--- config.mk ---
export PLATFORM = ihp-sg13g2
export DESIGN_NAME = pc_branch_seq_flat
export DESIGN_NICKNAME = d
export VERILOG_FILES = /design/src/rtl/pc_branch_seq_pkg.sv /design/src/rtl/pc_branch_seq_if.sv /design/src/rtl/pc_branch_seq_ras_stack.sv /design/src/rtl/pc_branch_seq.sv /design/src/flat_wrapper.sv
export SDC_FILE = /design/constraint.sdc
export NUM_CORES = 1
export LEC_CHECK = 0
export ABC_AREA = 0
export BUFFER_PORTS_ARGS = -buffer_cell sg13g2_buf_2
export CORE_UTILIZATION = 40
export CTS_CLUSTER_DIAMETER = 200
export CTS_CLUSTER_SIZE = 8
export DETAILED_ROUTE_END_ITERATION = 10
export PLACE_DENSITY_LB_ADDON = 0.2
export SYNTH_ARGS = -nofsm -noshare
export SYNTH_HDL_FRONTEND = slang
export SYNTH_SLANG_ARGS = --single-unit
export TNS_END_PERCENT = 10
--- constraint.sdc ---
create_clock -name CLK -period 3.2 [get_ports CLK]
set_input_delay 0.32 -clock CLK [delete_from_list [all_inputs] [get_ports CLK]]
set_output_delay 0.32 -clock CLK [all_outputs]
set_load 0.01 [all_outputs]
--- src/rtl/pc_branch_seq_pkg.sv ---
`default_nettype none
// ============================================================================
//  Module      : pc_seq_pkg
//  Description : Shared types and helpers for the pc_branch_seq sequencer.
//  Revision    : 1.0  initial release
// ============================================================================
package pc_seq_pkg;

    typedef enum logic [0:0] {
        IDLE = 1'b0,
        RUN  = 1'b1
    } seq_state_t;

    typedef enum logic [2:0] {
        ACT_HOLD = 3'd0,
        ACT_RET  = 3'd1,
        ACT_CALL = 3'd2,
        ACT_JUMP = 3'd3,
        ACT_BR   = 3'd4,
        ACT_INC  = 3'd5
    } seq_act_t;

    // Sign-extends the low off_w bits of off to 32 bits.
    function automatic logic [31:0] sext_offset(input logic [31:0] off, input int off_w);
        logic signed [31:0] t;
        t = $signed(off << (32 - off_w));
        return t >>> (32 - off_w);
    endfunction

endpackage
`default_nettype wire

--- src/rtl/pc_branch_seq_if.sv ---
`default_nettype none
// ============================================================================
//  Module      : pc_branch_seq_if
//  Description : Decode-side control strobes and sequencer status bundle.
//                Br_Wrap exists only when BRANCH_WRAP_DET_EN is defined.
//  Revision    : 1.0  initial release
// ============================================================================
interface pc_branch_seq_if #(
    parameter int PC_W      = 8,
    parameter int OFF_W     = 5,
    parameter int RAS_DEPTH = 4
);
    localparam int c_CNT_W = $clog2(RAS_DEPTH) + 1;

    logic               Run;
    logic               Stall;
    logic               Branch;
    logic [OFF_W-1:0]   Offset;
    logic               Jump;
    logic               Call;
    logic               Ret;
    logic [PC_W-1:0]    Target;
    logic [PC_W-1:0]    PC;
    logic               Ras_Ovf;
    logic               Ras_Unf;
    logic [c_CNT_W-1:0] Ras_Count;
`ifdef BRANCH_WRAP_DET_EN
    logic               Br_Wrap;
`endif

    modport master (
        output Run, Stall, Branch, Offset, Jump, Call, Ret, Target,
`ifdef BRANCH_WRAP_DET_EN
        input  Br_Wrap,
`endif
        input  PC, Ras_Ovf, Ras_Unf, Ras_Count
    );

    modport slave (
        input  Run, Stall, Branch, Offset, Jump, Call, Ret, Target,
`ifdef BRANCH_WRAP_DET_EN
        output Br_Wrap,
`endif
        output PC, Ras_Ovf, Ras_Unf, Ras_Count
    );

endinterface
`default_nettype wire

--- src/rtl/pc_branch_seq_ras_stack.sv ---
`default_nettype none
// ============================================================================
//  Module      : ras_stack
//  Description : Circular return-address LIFO; a push when full overwrites
//                the oldest entry.
//  Revision    : 1.0  initial release
// ============================================================================
module ras_stack #(
    parameter int DATA_W = 8,
    parameter int DEPTH  = 4
) (
    input  wire logic                       clk,
    input  wire logic                       rst,
    input  wire logic                       i_push,
    input  wire logic                       i_pop,
    input  wire logic [DATA_W-1:0]          i_push_data,
    output logic      [DATA_W-1:0]          o_pop_data,
    output logic      [$clog2(DEPTH):0]     o_count,
    output logic                            o_full,
    output logic                            o_empty
);
    localparam int c_PTR_W = $clog2(DEPTH);
    localparam int c_CNT_W = c_PTR_W + 1;

    logic [DATA_W-1:0]  r_mem [DEPTH];
    logic [c_PTR_W-1:0] r_sp;
    logic [c_CNT_W-1:0] r_count;
    logic [c_PTR_W-1:0] w_top;

    assign w_top      = r_sp - c_PTR_W'(1);
    assign o_pop_data = r_mem[w_top];
    assign o_count    = r_count;
    assign o_full     = (r_count == c_CNT_W'(DEPTH));
    assign o_empty    = (r_count == '0);

    // With a power-of-two depth the write pointer naturally lands on the
    // oldest entry once the stack is full.
    always_ff @(posedge clk) begin
        if (i_push) begin
            r_mem[r_sp] <= i_push_data;
        end
    end

    always_ff @(posedge clk or posedge rst) begin
        if (rst) begin
            r_sp    <= '0;
            r_count <= '0;
        end else if (i_push) begin
            r_sp    <= r_sp + c_PTR_W'(1);
            r_count <= o_full ? r_count : r_count + c_CNT_W'(1);
        end else if (i_pop && !o_empty) begin
            r_sp    <= w_top;
            r_count <= r_count - c_CNT_W'(1);
        end
    end

endmodule
`default_nettype wire

--- src/rtl/pc_branch_seq.sv ---
`default_nettype none
// ============================================================================
//  Module      : pc_branch_seq
//  Description : Registered PC sequencer with branch, jump and call/return.
//                Define BRANCH_WRAP_DET_EN to add the Br_Wrap output.
//  Revision    : 1.0  initial release
// ============================================================================
module pc_branch_seq
    import pc_seq_pkg::*;
#(
    parameter int              PC_W      = 8,
    parameter int              OFF_W     = 5,
    parameter int              RAS_DEPTH = 4,
    parameter logic [PC_W-1:0] RESET_PC  = '0
) (
    input  wire logic       CLK,
    input  wire logic       Reset,
    pc_branch_seq_if.slave  bus
);
    localparam int c_CNT_W = $clog2(RAS_DEPTH) + 1;

    seq_state_t         r_state, w_state_nxt;
    seq_act_t           w_act;
    logic [PC_W-1:0]    r_pc, w_pc_nxt, w_pc_inc, w_pc_br, w_pop_data;
    logic               r_ovf, r_unf;
    logic               w_full, w_empty, w_push, w_pop;
    logic [c_CNT_W-1:0] w_count;

    assign w_pc_inc = r_pc + PC_W'(1);

`ifdef BRANCH_WRAP_DET_EN
    // Two guard bits: bit PC_W flags overflow, bit PC_W+1 a negative result.
    logic [PC_W+1:0] w_off_ext, w_sum_ext;
    logic            w_br_wrap, r_br_wrap;
    assign w_off_ext = (PC_W+2)'(sext_offset(32'(bus.Offset), OFF_W));
    assign w_sum_ext = {2'b00, r_pc} + w_off_ext;
    assign w_pc_br   = w_sum_ext[PC_W-1:0];
    assign w_br_wrap = |w_sum_ext[PC_W+1:PC_W];
    assign bus.Br_Wrap = r_br_wrap;
`else
    assign w_pc_br = r_pc + PC_W'(sext_offset(32'(bus.Offset), OFF_W));
`endif

    // The edge that enters RUN only changes state; PC starts moving next edge.
    always_comb begin
        w_state_nxt = r_state;
        w_act       = ACT_HOLD;
        case (r_state)
            IDLE: begin
                if (bus.Run) w_state_nxt = RUN;
            end
            RUN: begin
                if (!bus.Run)       w_state_nxt = IDLE;
                else if (bus.Stall)  w_act = ACT_HOLD;
                else if (bus.Ret)    w_act = ACT_RET;
                else if (bus.Call)   w_act = ACT_CALL;
                else if (bus.Jump)   w_act = ACT_JUMP;
                else if (bus.Branch) w_act = ACT_BR;
                else                 w_act = ACT_INC;
            end
            default: w_state_nxt = IDLE;
        endcase
    end

    always_comb begin
        w_pc_nxt = r_pc;
        case (w_act)
            ACT_RET:  w_pc_nxt = w_empty ? w_pc_inc : w_pop_data;
            ACT_CALL: w_pc_nxt = bus.Target;
            ACT_JUMP: w_pc_nxt = bus.Target;
            ACT_BR:   w_pc_nxt = w_pc_br;
            ACT_INC:  w_pc_nxt = w_pc_inc;
            default:  w_pc_nxt = r_pc;
        endcase
    end

    assign w_push = (w_act == ACT_CALL);
    assign w_pop  = (w_act == ACT_RET) && !w_empty;

    always_ff @(posedge CLK or posedge Reset) begin
        if (Reset) begin
            r_state <= IDLE;
            r_pc    <= RESET_PC;
            r_ovf   <= 1'b0;
            r_unf   <= 1'b0;
        end else begin
            r_state <= w_state_nxt;
            r_pc    <= w_pc_nxt;
            if (w_push && w_full)                r_ovf <= 1'b1;
            if ((w_act == ACT_RET) && w_empty)   r_unf <= 1'b1;
        end
    end

`ifdef BRANCH_WRAP_DET_EN
    always_ff @(posedge CLK or posedge Reset) begin
        if (Reset) r_br_wrap <= 1'b0;
        else       r_br_wrap <= (w_act == ACT_BR) && w_br_wrap;
    end
`endif

    ras_stack #(
        .DATA_W (PC_W),
        .DEPTH  (RAS_DEPTH)
    ) u_ras (
        .clk         (CLK),
        .rst         (Reset),
        .i_push      (w_push),
        .i_pop       (w_pop),
        .i_push_data (w_pc_inc),
        .o_pop_data  (w_pop_data),
        .o_count     (w_count),
        .o_full      (w_full),
        .o_empty     (w_empty)
    );

    assign bus.PC        = r_pc;
    assign bus.Ras_Ovf   = r_ovf;
    assign bus.Ras_Unf   = r_unf;
    assign bus.Ras_Count = w_count;

endmodule
`default_nettype wire
--- src/flat_wrapper.sv ---
// flat-port wrapper written by rule: the top's interface ports become plain ports
module pc_branch_seq_flat import pc_seq_pkg::*;
#(
    parameter int              PC_W      = 8,
    parameter int              OFF_W     = 5,
    parameter int              RAS_DEPTH = 4,
    parameter logic [PC_W-1:0] RESET_PC  = '0
)
  (CLK, Reset, bus_Run, bus_Stall, bus_Branch, bus_Offset, bus_Jump, bus_Call, bus_Ret, bus_Target, bus_PC, bus_Ras_Ovf, bus_Ras_Unf, bus_Ras_Count);
  pc_branch_seq_if #(.PC_W(PC_W), .OFF_W(OFF_W), .RAS_DEPTH(RAS_DEPTH)) bus_i ();
  input  wire logic CLK;
  input  wire logic Reset;
  input wire logic [$bits(bus_i.Run)-1:0] bus_Run;
  input wire logic [$bits(bus_i.Stall)-1:0] bus_Stall;
  input wire logic [$bits(bus_i.Branch)-1:0] bus_Branch;
  input wire logic [$bits(bus_i.Offset)-1:0] bus_Offset;
  input wire logic [$bits(bus_i.Jump)-1:0] bus_Jump;
  input wire logic [$bits(bus_i.Call)-1:0] bus_Call;
  input wire logic [$bits(bus_i.Ret)-1:0] bus_Ret;
  input wire logic [$bits(bus_i.Target)-1:0] bus_Target;
  output wire logic [$bits(bus_i.PC)-1:0] bus_PC;
  output wire logic [$bits(bus_i.Ras_Ovf)-1:0] bus_Ras_Ovf;
  output wire logic [$bits(bus_i.Ras_Unf)-1:0] bus_Ras_Unf;
  output wire logic [$bits(bus_i.Ras_Count)-1:0] bus_Ras_Count;
  assign bus_i.Run = bus_Run;
  assign bus_i.Stall = bus_Stall;
  assign bus_i.Branch = bus_Branch;
  assign bus_i.Offset = bus_Offset;
  assign bus_i.Jump = bus_Jump;
  assign bus_i.Call = bus_Call;
  assign bus_i.Ret = bus_Ret;
  assign bus_i.Target = bus_Target;
  assign bus_PC = bus_i.PC;
  assign bus_Ras_Ovf = bus_i.Ras_Ovf;
  assign bus_Ras_Unf = bus_i.Ras_Unf;
  assign bus_Ras_Count = bus_i.Ras_Count;
  pc_branch_seq #(.PC_W(PC_W), .OFF_W(OFF_W), .RAS_DEPTH(RAS_DEPTH), .RESET_PC(RESET_PC)) u_core (.CLK(CLK), .Reset(Reset), .bus(bus_i));
endmodule
; Word level (Yosys, flattened, before mapping)
; Memory sizes are Yosys's and may differ from the RTL's.
; Cells that the tools add are included.
[op_classes]
addsub = 6
n_mul = 0
div = 0
magnitude_cmp = 0
n_eq_ne = 7
n_shift = 0
muxes = 17
n_bitwise = 0
reduce_logical = 10
[ops]
columns = op, n
row1 = $pmux 8 s4, 1
row2 = $mux 3, 9
row3 = $eq 3x3->1 const B, 3
row4 = $add 8x1->8 const B, 1
row5 = $add 8x8->8, 1
row6 = $mux 8, 1
row7 = $eq 3x2->1 const B, 2
row8 = $logic_and 1x1->1, 4
row9 = $mux 1, 4
row10 = $mux 2, 2
row11 = $reduce_bool 4->1, 1
row12 = $add 3x1->3 const B, 1
row13 = $eq 3x1->1 const B, 1
row14 = $logic_not 3->1, 1
row15 = $sub 3x1->3 const B, 1
row16 = $add 2x1->2 const B, 1
row17 = $ne 2x2->1 const B, 1
row18 = $reduce_and 2->1, 1
row19 = $reduce_bool 2->1, 1
row20 = $reduce_or 2->1, 1
row21 = $sub 2x1->2 const B, 1
row22 = $logic_not 1->1, 1
[word_totals]
regBits = 16
latch_bits = 0
mem_bits_rw = 32
rom_bits = 0
in_bits = 21
output_inout_bits = 13
word_cells = 47
mem_count = 1
[memory_table]
columns = memory, depth, word_bits, read_ports, rd_clocked_by_memory_dff, write_ports, line
row1 = u_core.u_ras.r_mem, 4, 8, 1, 0, 1, pc_branch_seq_ras_stack.sv:25  ; logic [DATA_W-1:0] r_mem [DEPTH];

; Depth between registers and ports, before layout
; Gate-level depths: netlist of run 1.
[depth]
ltp_word = 12
ltp_mapped = 9
mapped_depth_nobuf = 6

; Modules after synthesis
; Synthesis of run 1 repeated with hierarchy kept, for this count alone.
[unflattened]
cells_unflattened = 267
area_unflattened_um2 = 5096.4
[modules_own_cells]
columns = mod, instances, cells_per_inst, area_per_inst_um2, seq_area_each_um2
row1 = ras_stack, 1, 119, 3175.2, 1812.6
row2 = pc_branch_seq, 1, 148, 1921.2, 538.9

; Worst setup path before layout of run 1
; No wires, ideal clock.
[synth_path]
path_type = input to register
startpoint = in bus_Stall
endpoint = mem u_core.u_ras.r_mem[0][6]
setup_ns = 0.123
t_arrival_ns = 1.168
t_required_ns = 3.077
path_slack_ns = 1.909
path_stages = 8
n_path_buf = 2
path_cell_list = nand3b_1 buf_4 nor3_2 nor2b_2 nor2b_2 buf_8 nor2_2 a21oi_2
[synth_between]
elab_chain_len = 6
[synth_rtl]
columns = item, line
row1 = start: declaration, flat_wrapper.sv:14  ; input wire logic [$bits(bus_i.Stall)-1:0] bus_Stall;
row2 = $mux 3, pc_branch_seq.sv:54  ; else if (bus.Stall) w_act = ACT_HOLD;
row3 = $mux 3, pc_branch_seq.sv:53  ; if (!bus.Run) w_state_nxt = IDLE;
row4 = $mux 3, pc_branch_seq.sv:48  ; case (r_state)
row5 = $eq 3x2->1, pc_branch_seq.sv:77  ; assign w_push = (w_act == ACT_CALL);
row6 = $mux 1, pc_branch_seq_ras_stack.sv:39  ; if (i_push) begin
row7 = $mux 1 (not written as such), pc_branch_seq_ras_stack.sv:40  ; r_mem[r_sp] <= i_push_data;
row8 = end: declaration, pc_branch_seq_ras_stack.sv:25
; Every way passes these cells.

; Worst setup path in the final report of run 1
[layout_path]
startpoint = reg u_core.r_pc[2], in the netlist u_core.bus.PC[2]
endpoint = reg u_core.r_pc[7], in the netlist u_core.bus.PC[7]
[layout_between]
elab_chain_len = 3
word_cells_on_any_way = 4
cone_classes = 2 x add/sub / 2 x mux
[layout_rtl]
columns = item, line
row1 = start: declaration, pc_branch_seq.sv:24  ; logic [PC_W-1:0] r_pc, w_pc_nxt, w_pc_inc, w_pc_br, w_pop_data;
row2 = start signal: assignment, pc_branch_seq.sv:88  ; r_pc <= w_pc_nxt;
row3 = $add 8x1->8, pc_branch_seq.sv:29  ; assign w_pc_inc = r_pc + PC_W'(1);
row4 = $mux 8, pc_branch_seq.sv:68  ; ACT_RET: w_pc_nxt = w_empty ? w_pc_inc : w_pop_data;
row5 = $pmux 8 s4 (*), pc_branch_seq.sv:67  ; case (w_act)
; Mark *: on every way between the ends. The rest lies on a longest branch, timed or not.
; A chain may end at the register's enable or synchronous reset.

==> results of run 1 <==
-- final cells by class --
class                           instances  area share
Multi-Input combinational cell        212       0.423
Sequential cell                        48       0.420
Tie cell                               32      0.0415
Inverter                               15      0.0146
Clock buffer                            9      0.0233
Timing Repair Buffer                   52      0.0781
-- Yosys cell counts (3+ instances only) --
cell / n / area (um2)
nand4_1: 3 / 32.7
nand3_1: 10 / 90.7
a21oi_1: 37 / 336
nor2_2: 5 / 54.4
buf_2: 5 / 45.4
nor3_1: 8 / 72.6
inv_1: 15 / 81.6
buf_8: 4 / 94.3
buf_4: 4 / 58.1
mux2_1: 8 / 145
a22oi_1: 4 / 43.4
o21ai_1: 18 / 163
nor2_1: 36 / 261
xor2_1: 3 / 43.5
xnor2_1: 13 / 189
nor2b_1: 4 / 36.3
and2_1: 5 / 45.4
a21o_1: 4 / 50.8
a21oi_2: 3 / 43.5
a221oi_1: 9 / 131
buf_1: 8 / 58.1
dfrbpq_1: 48 / 2350
nand2_1: 18 / 131
mux4_1: 8 / 305
-- per-layer routing --
metal	wire length [um]	GRT usage
Metal3	4050	0.0917
Metal2	4920	0.150
Metal4	87	0
Metal5	0	0
-- cells in the final DEF (no fill, tap or decap) --
cell       n
or2_1      2
and3_1     1
nand3_1   10
a21o_1     4
mux4_1     8
a21oi_2    3
xor2_1     3
nand3b_1   2
and2_1     5
nor2b_1    4
mux2_1     8
nand2_1   18
a22oi_1    4
buf_2     33
xnor2_1   13
nor4_1     2
nor2_2     5
nor2_1    36
and4_1     2
nand4_1    3
nor2b_2    2
nor3_2     2
tiehi     32
nand2_2    1
a221oi_1   9
nand2b_1   2
o21ai_1   18
buf_4      9
dfrbpq_1  48
a21oi_1   37
buf_1     19
inv_1     15
nor3_1     8
-- state kept, by name (all words and copies together), names as in the netlist --
signal and cells:
u_core.bus.PC 8, u_core.bus.Ras_Ovf 1, u_core.bus.Ras_Unf 1, u_core.r_state 1, u_core.u_ras.o_count 3, u_core.u_ras.r_mem 32, u_core.u_ras.r_sp 2
-- final timing paths --
check	slack (ps)	from	end
max	1670	u_core.bus.PC[2]	u_core.bus.PC[7]
min	190	bus_Run	u_core.r_state
max reg2reg	1670	u_core.bus.PC[2]	u_core.bus.PC[7]
min reg2reg	280	u_core.bus.Ras_Ovf	u_core.bus.Ras_Ovf
max in group asynchronous	2600	Reset	u_core.bus.PC[4]
min in group asynchronous	540	Reset	u_core.r_state
-- power breakdown --
part / switching (W) / internal [W] / total, W
Clock: 0.000130 / 0.000103 / 0.000234
Sequential: 0.000136 / 0.00116 / 0.00130
Combinational: 0.000325 / 0.000335 / 0.000660
Total: 0.000591 / 0.00160 / 0.00219
-- per-stage QoR --
step / std cells / utilization / hold slack, ps / instance area [um2] / power (W)
floorplan: 328 / - / 281 / 5290 / 0.00180
global placement: 359 / 0.446 / 276 / 5470 / 0.00196
detailed placement: 359 / 0.446 / 276 / 5470 / 0.00198
CTS: 368 / 0.457 / 177 / 5600 / 0.00221
global route: 368 / 0.457 / 157 / 5600 / 0.00232
finish: 368 / 0.457 / 185 / 5600 / 0.00219
-- cell families (layout without fill, tap and decap cells) --
| group | Yosys count | count (layout) |
|---|---|---|
| flops | 48 | 48 |
| other cells | 1 | 32 |
| xor+xnor | 16 | 16 |
| mux | 16 | 16 |
| simple gates | 105 | 105 |
| buf+inv | 36 | 76 |
| compound gates | 75 | 75 |
==> out/qor.yml, run 1 <==
status:
  status: "finished clean"
setup_path:
  crit_chain: "or2_1 -> and2_1 -> a221oi_1 -> mux2_1 -> a21o_1 -> a22oi_1"
  critPathBufInv: 0
  startpoint_type: "register"
  worstPathRequired_ps: 3320
  path_class: "register to register"
  ff2ff_path_depth: 6
  path_depth: 6
  end_kind: "register"
  crit_path_max_fanout: 8
  slowest_delay_ps: 440
  crit_family: "compound AO/OA/AOI/OAI gates"
  critPathArrivalTime_ps: 1650
  slowest_stage: "a221oi_1"
finish:
  drive_gt1_frac: 0.149
  fin_nets: 391
  register_area_mm2: 0.00235
  areaGrowthSynthToFinish_pct: 10.6
  multi_input_area_mm2: 0.00237
  fillers: 742
  antenna_cells: 0
clock_tree:
  cts_buffers: 9
  cts_max_path_buffers: 2
  clk_pin_slew_ps: 50
  insertion_delay_ps: 240
  postCtsSetupRepairBufs: 0
  cts_root_buffer: "buf_4"
  cts_repair_resize_count: 0
  cts_tree: "done"
  h-tree-depth: 3
  clock_sinks: 48
  hold_buffers: 0
global_routing:
  grt-ovfl-total: 0
  grt_max_degree: 9
  grt_first_pass_wirelength_um: 14400
  antenna_found_initial: 0
  gr-usage-all-layers: 0.0587
  grt_pass1_vias: 2330
sta:
  setup_viol: 0
  rsz0062_at_grt: "no"
  hold_viol_final: 0
  fanout_violations: 0
  maxSlewHeadroom: 0.797
  finClkSkew_ps: 8.52
  slew_viol_final: 0
  fin_tns_setup_ps: 0
  max_slew.worst_pin.slew_ps: 509
  fin_ws_ps: 1670
  fin_crit_ps: 1530
  fmax_mhz: 652
  fin_crit_sh: 0.479
logic_synthesis:
  yosys_most_used_dff: "dfrbpq_1"
  ys_ff_latch: 48
  synthDistinctLibCells: 34
  synth.avg_cell_area_um2: 17.1
  synth_area_mm2: 0.00506
  synth_warnings: 1
  synth-compound-area-share: 0.152
  netlist_instances: 297
  synth_seq_area_share: 0.464
  synthMuxAreaShare: 0.0889
  yosys.area_share.simple: 0.181
  synth-xor-area-share: 0.0459
  synth_comb_area_leader: "simple AND/OR/NAND/NOR gates"
place:
  place_ws_ps: 1540
  place.gp.congestion: 0.453
  port_buffers: 33
  dp_hpwl_um: 7110
die:
  num_rows: 29
  tapCellCount: 0
  die_y_um: 148
  core_mm2: 0.0123
  ios: 34
  die_width_um: 148
  initial_utilization: 0.413
  die_area_mm2: 0.0218
routing:
  post_drt_wl_per_cell_um: 24.6
  dr.pass1.iters: 4
  vias: 2224
  wl_um: 9060
  drt_iter0_drc: 131
  viasPerCell: 6.04
  drc_errors: 0
  final_antenna_net_count: 0
min_path:
  hp-class: "input port to register"
  min_path_cells: 1
power:
  peakVddDrop_uv: 4070
  power.leakage_nw: 439
  power_density_mw_per_mm2: 391
job:
  cap_violations: 0
Power figures use the tool's default switching activity.
==> inputs of run 2 (changes only) <==
==> constraint.sdc (replaced) <==
create_clock -name CLK -period 1.3 [get_ports CLK]
set_input_delay 0.13 -clock CLK [delete_from_list [all_inputs] [get_ports CLK]]
set_output_delay 0.13 -clock CLK [all_outputs]
set_load 0.01 [all_outputs]
==> run 2 against run 1 <==
  * Via count is 7.0% higher
  * Critical path depth increased by 2
  * Worst hold slack worse by 26 ps
  * Worst setup slack lost 1600 ps
  * Non-clock buffer count grew 31
  * Die area unchanged
  * Wire length rose by 5.3%
  * Total power grew to 2.5 times the previous value
  * Clock skew is 4.8 ps lower
  * Combinational power grew to 2.8 times the previous value
  * Core utilization up 2.7 points
  * Critical path type unchanged
  * Critical endpoint is now u_core.bus.PC[4]
==> out/qor.yml, run 2 (synthesis results as in run 1) <==
status:
  status: "finished clean"  # unchanged
setup_path:
  crit_chain: "nand3b_1 -> buf_2 -> nor3_2 -> buf_1 -> a21oi_1 -> nand2_1 -> a21oi_1 -> a221oi_1"  # was or2_1 -> and2_1 -> a221oi_1 -> mux2_1 -> a21o_1 -> a22oi_1
  startpoint_type: "register"  # unchanged
  slowest_stage: "dfrbpq_1"  # was a221oi_1
  end_kind: "register"  # unchanged
  startpoint: "u_core.r_state"  # was u_core.bus.PC[2]
  worstPathRequired_ps: 1380  # was 3320 ps
  path_class: "register to register"  # unchanged
  rr_startpoint: "u_core.r_state"  # was u_core.bus.PC[2]
  crit_top_cell: "a21oi_1"
  r2r_slack_ps: 70  # was 1670 ps
  ff2ff_path_depth: 8  # was 6
  path_depth: 8  # was 6
  r2r-end: "u_core.bus.PC[4]"  # was u_core.bus.PC[7]
  critPathBufInv: 2  # was 0
  crit_family: "simple AND/OR/NAND/NOR gates"  # was compound AO/OA/AOI/OAI gates
  endpoint: "u_core.bus.PC[4]"  # was u_core.bus.PC[7]
  slowest_delay_ps: 200  # was 440 ps
  critPathArrivalTime_ps: 1310  # was 1650 ps
  crit_path_max_fanout: 8  # unchanged
global_routing:
  grt_first_pass_wirelength_um: 15100  # was 14,400 um
  antenna_found_initial: 0  # unchanged
  grt_max_degree: 9  # unchanged
  gr-usage-all-layers: 0.0621  # was 0.0587
  grt-ovfl-total: 0  # unchanged
  grt_pass1_vias: 2391  # was 2,330
routing:
  dr.pass1.iters: 5  # was 4
  post_drt_wl_per_cell_um: 23.9  # was 24.6 um
  drc_errors: 0  # unchanged
  viasPerCell: 5.96  # was 6.04
  metal2Wirelength_um: 5090  # was 4920 um
  routed-wl-metal3_um: 4050  # about the same
  vias: 2380  # was 2,224
  wl_um: 9540  # was 9060 um
  drt_iter0_drc: 177  # was 131
  wl_metal4_um: 380  # was 87 um
  final_antenna_net_count: 0  # unchanged
  highest_layer: "Metal5"  # was Metal4
clock_tree:
  cts_max_path_buffers: 2  # unchanged
  insertion_delay_ps: 230  # was 240 ps
  cts_tree: "done"  # unchanged
  clk_pin_slew_ps: 50  # about the same
  clock_sinks: 48  # unchanged
  cts_root_buffer: "buf_4"  # unchanged
  cts_buffers: 9  # unchanged
  h-tree-depth: 3  # unchanged
power:
  power.leakage_nw: 418  # was 439 nW
  power_w: 0.00557  # was 0.00219 W
  power_density_mw_per_mm2: 939  # was 391 mW/mm2
  peakVddDrop_uv: 11200  # was 4070 uV
die:
  num_rows: 29  # unchanged
  die_width_um: 148  # unchanged
  core_mm2: 0.0123  # unchanged
  ios: 34  # unchanged
  tapCellCount: 0  # unchanged
  die_y_um: 148  # unchanged
  die_area_mm2: 0.0218  # unchanged
  initial_utilization: 0.413  # unchanged
sta:
  fin_tns_setup_ps: 0  # unchanged
  finClkSkew_ps: 3.72  # was 8.52 ps
  fin_crit_ps: 1230  # was 1530 ps
  hold_viol_final: 0  # unchanged
  rsz0062_at_grt: "yes"  # was no
  max_slew.worst_pin.slew_ps: 252  # was 509 ps
  fin_crit_sh: 0.946  # was 0.479
  fanout_violations: 0  # unchanged
  maxSlewHeadroom: 0.900  # was 0.797
  fmax_mhz: 813  # was 652 MHz
  setup_viol: 0  # unchanged
  slew_viol_final: 0  # unchanged
finish:
  drive_gt1_frac: 0.193  # was 0.149
  antenna_cells: 0  # unchanged
  largest_reg_flops: 32  # unchanged
  areaGrowthSynthToFinish_pct: 17.1  # was 10.6%
  final_common_cell: "buf_2"  # was dfrbpq_1
  mostFrequentLayoutCells: "buf_2, dfrbpq_1, a21oi_1"  # was dfrbpq_1, a21oi_1, nor2_1
  top_register: "u_core.u_ras.r_mem"  # unchanged
  fillers: 750  # was 742
  fin_nets: 422  # was 391
  final_area_mm2: 0.00593  # was 0.00560 mm2
place:
  placed_cell_area_mm2: 0.00568  # was 0.00547 mm2
  port_buffers: 33  # unchanged
  dp_hpwl_um: 7540  # was 7110 um
  place.gp.congestion: 0.436  # was 0.453
job:
  cap_violations: 0  # unchanged
min_path:
  hp-class: "input port to register"  # unchanged
run 2: changes by cell type in the layout (fill, tap and decap cells not counted):
cell	before	now
nor3_2	2	3
buf_8	0	3
dlygate4sd3_1	0	1
dfrbpq_2	0	4
buf_4	9	10
buf_2	33	46
nor3_1	8	7
buf_1	19	32
dfrbpq_1	48	44
run 2: report_power, final:
part / total, W / internal, W / switching [W]
logic: 0.00182 / 0.000935 / 0.000882
registers: 0.00319 / 0.00287 / 0.000316
clock network: 0.000562 / 0.000255 / 0.000308
total: 0.00557 / 0.00406 / 0.00151
run 2: metal layers:
layer,global-route usage,vias up
Metal5,0,-
Metal4,0,2
Metal3,0.0924,33
Metal1,-,1259
Metal2,0.164,1086
run 2: worst min path at each step:
stage	from	endpoint	slack, ps	cells past startpoint
after CTS	bus_Target[1]	u_core.bus.PC[1]	140	3
after detailed placement	bus_Run	u_core.r_state	230	1
after global routing	bus_Target[1]	u_core.bus.PC[1]	130	3
after floorplan	bus_Run	u_core.r_state	160	0
after global placement	bus_Run	u_core.r_state	230	1
final	bus_Target[1]	u_core.bus.PC[1]	160	3
run 2: through the flow:
stage          cells  hold WS (ps)  utilization  setup slack [ps]
2_1_floorplan    328           162            -              88.4
5_1_grt          399           134        0.484             -22.9
6_report         399           160        0.484              70.4
3_3_place_gp     378           232        0.463              10.7
4_1_cts          390           141        0.476              4.08
3_5_place_dp     378           234        0.463             -2.05
run 2: tightest hold or removal path, stage by stage:
cell,delay (ps)
buf_2,60
a221oi_1,70
o21ai_1,70
run 2: final cells by class:
cell class | count | area, um2 | area share
inverters | 15 | 81.6 | 0.0138
tie cells | 32 | 232 | 0.0392
multi-input cells | 212 | 2380 | 0.401
clock buffers | 9 | 131 | 0.0220
flip-flops and latches | 48 | 2360 | 0.398
repair buffers | 83 | 751 | 0.127
run 2: repair_timing:
action | 4_1_cts | 5_1_grt
setup buffers | 2 | 9
hold buffers | 1 | 0
endpoints found under the hold margin | 1 | 0
pin swaps | 1 | 8
resized for setup | 0 | 9
setup endpoints to repair | 1 | 17
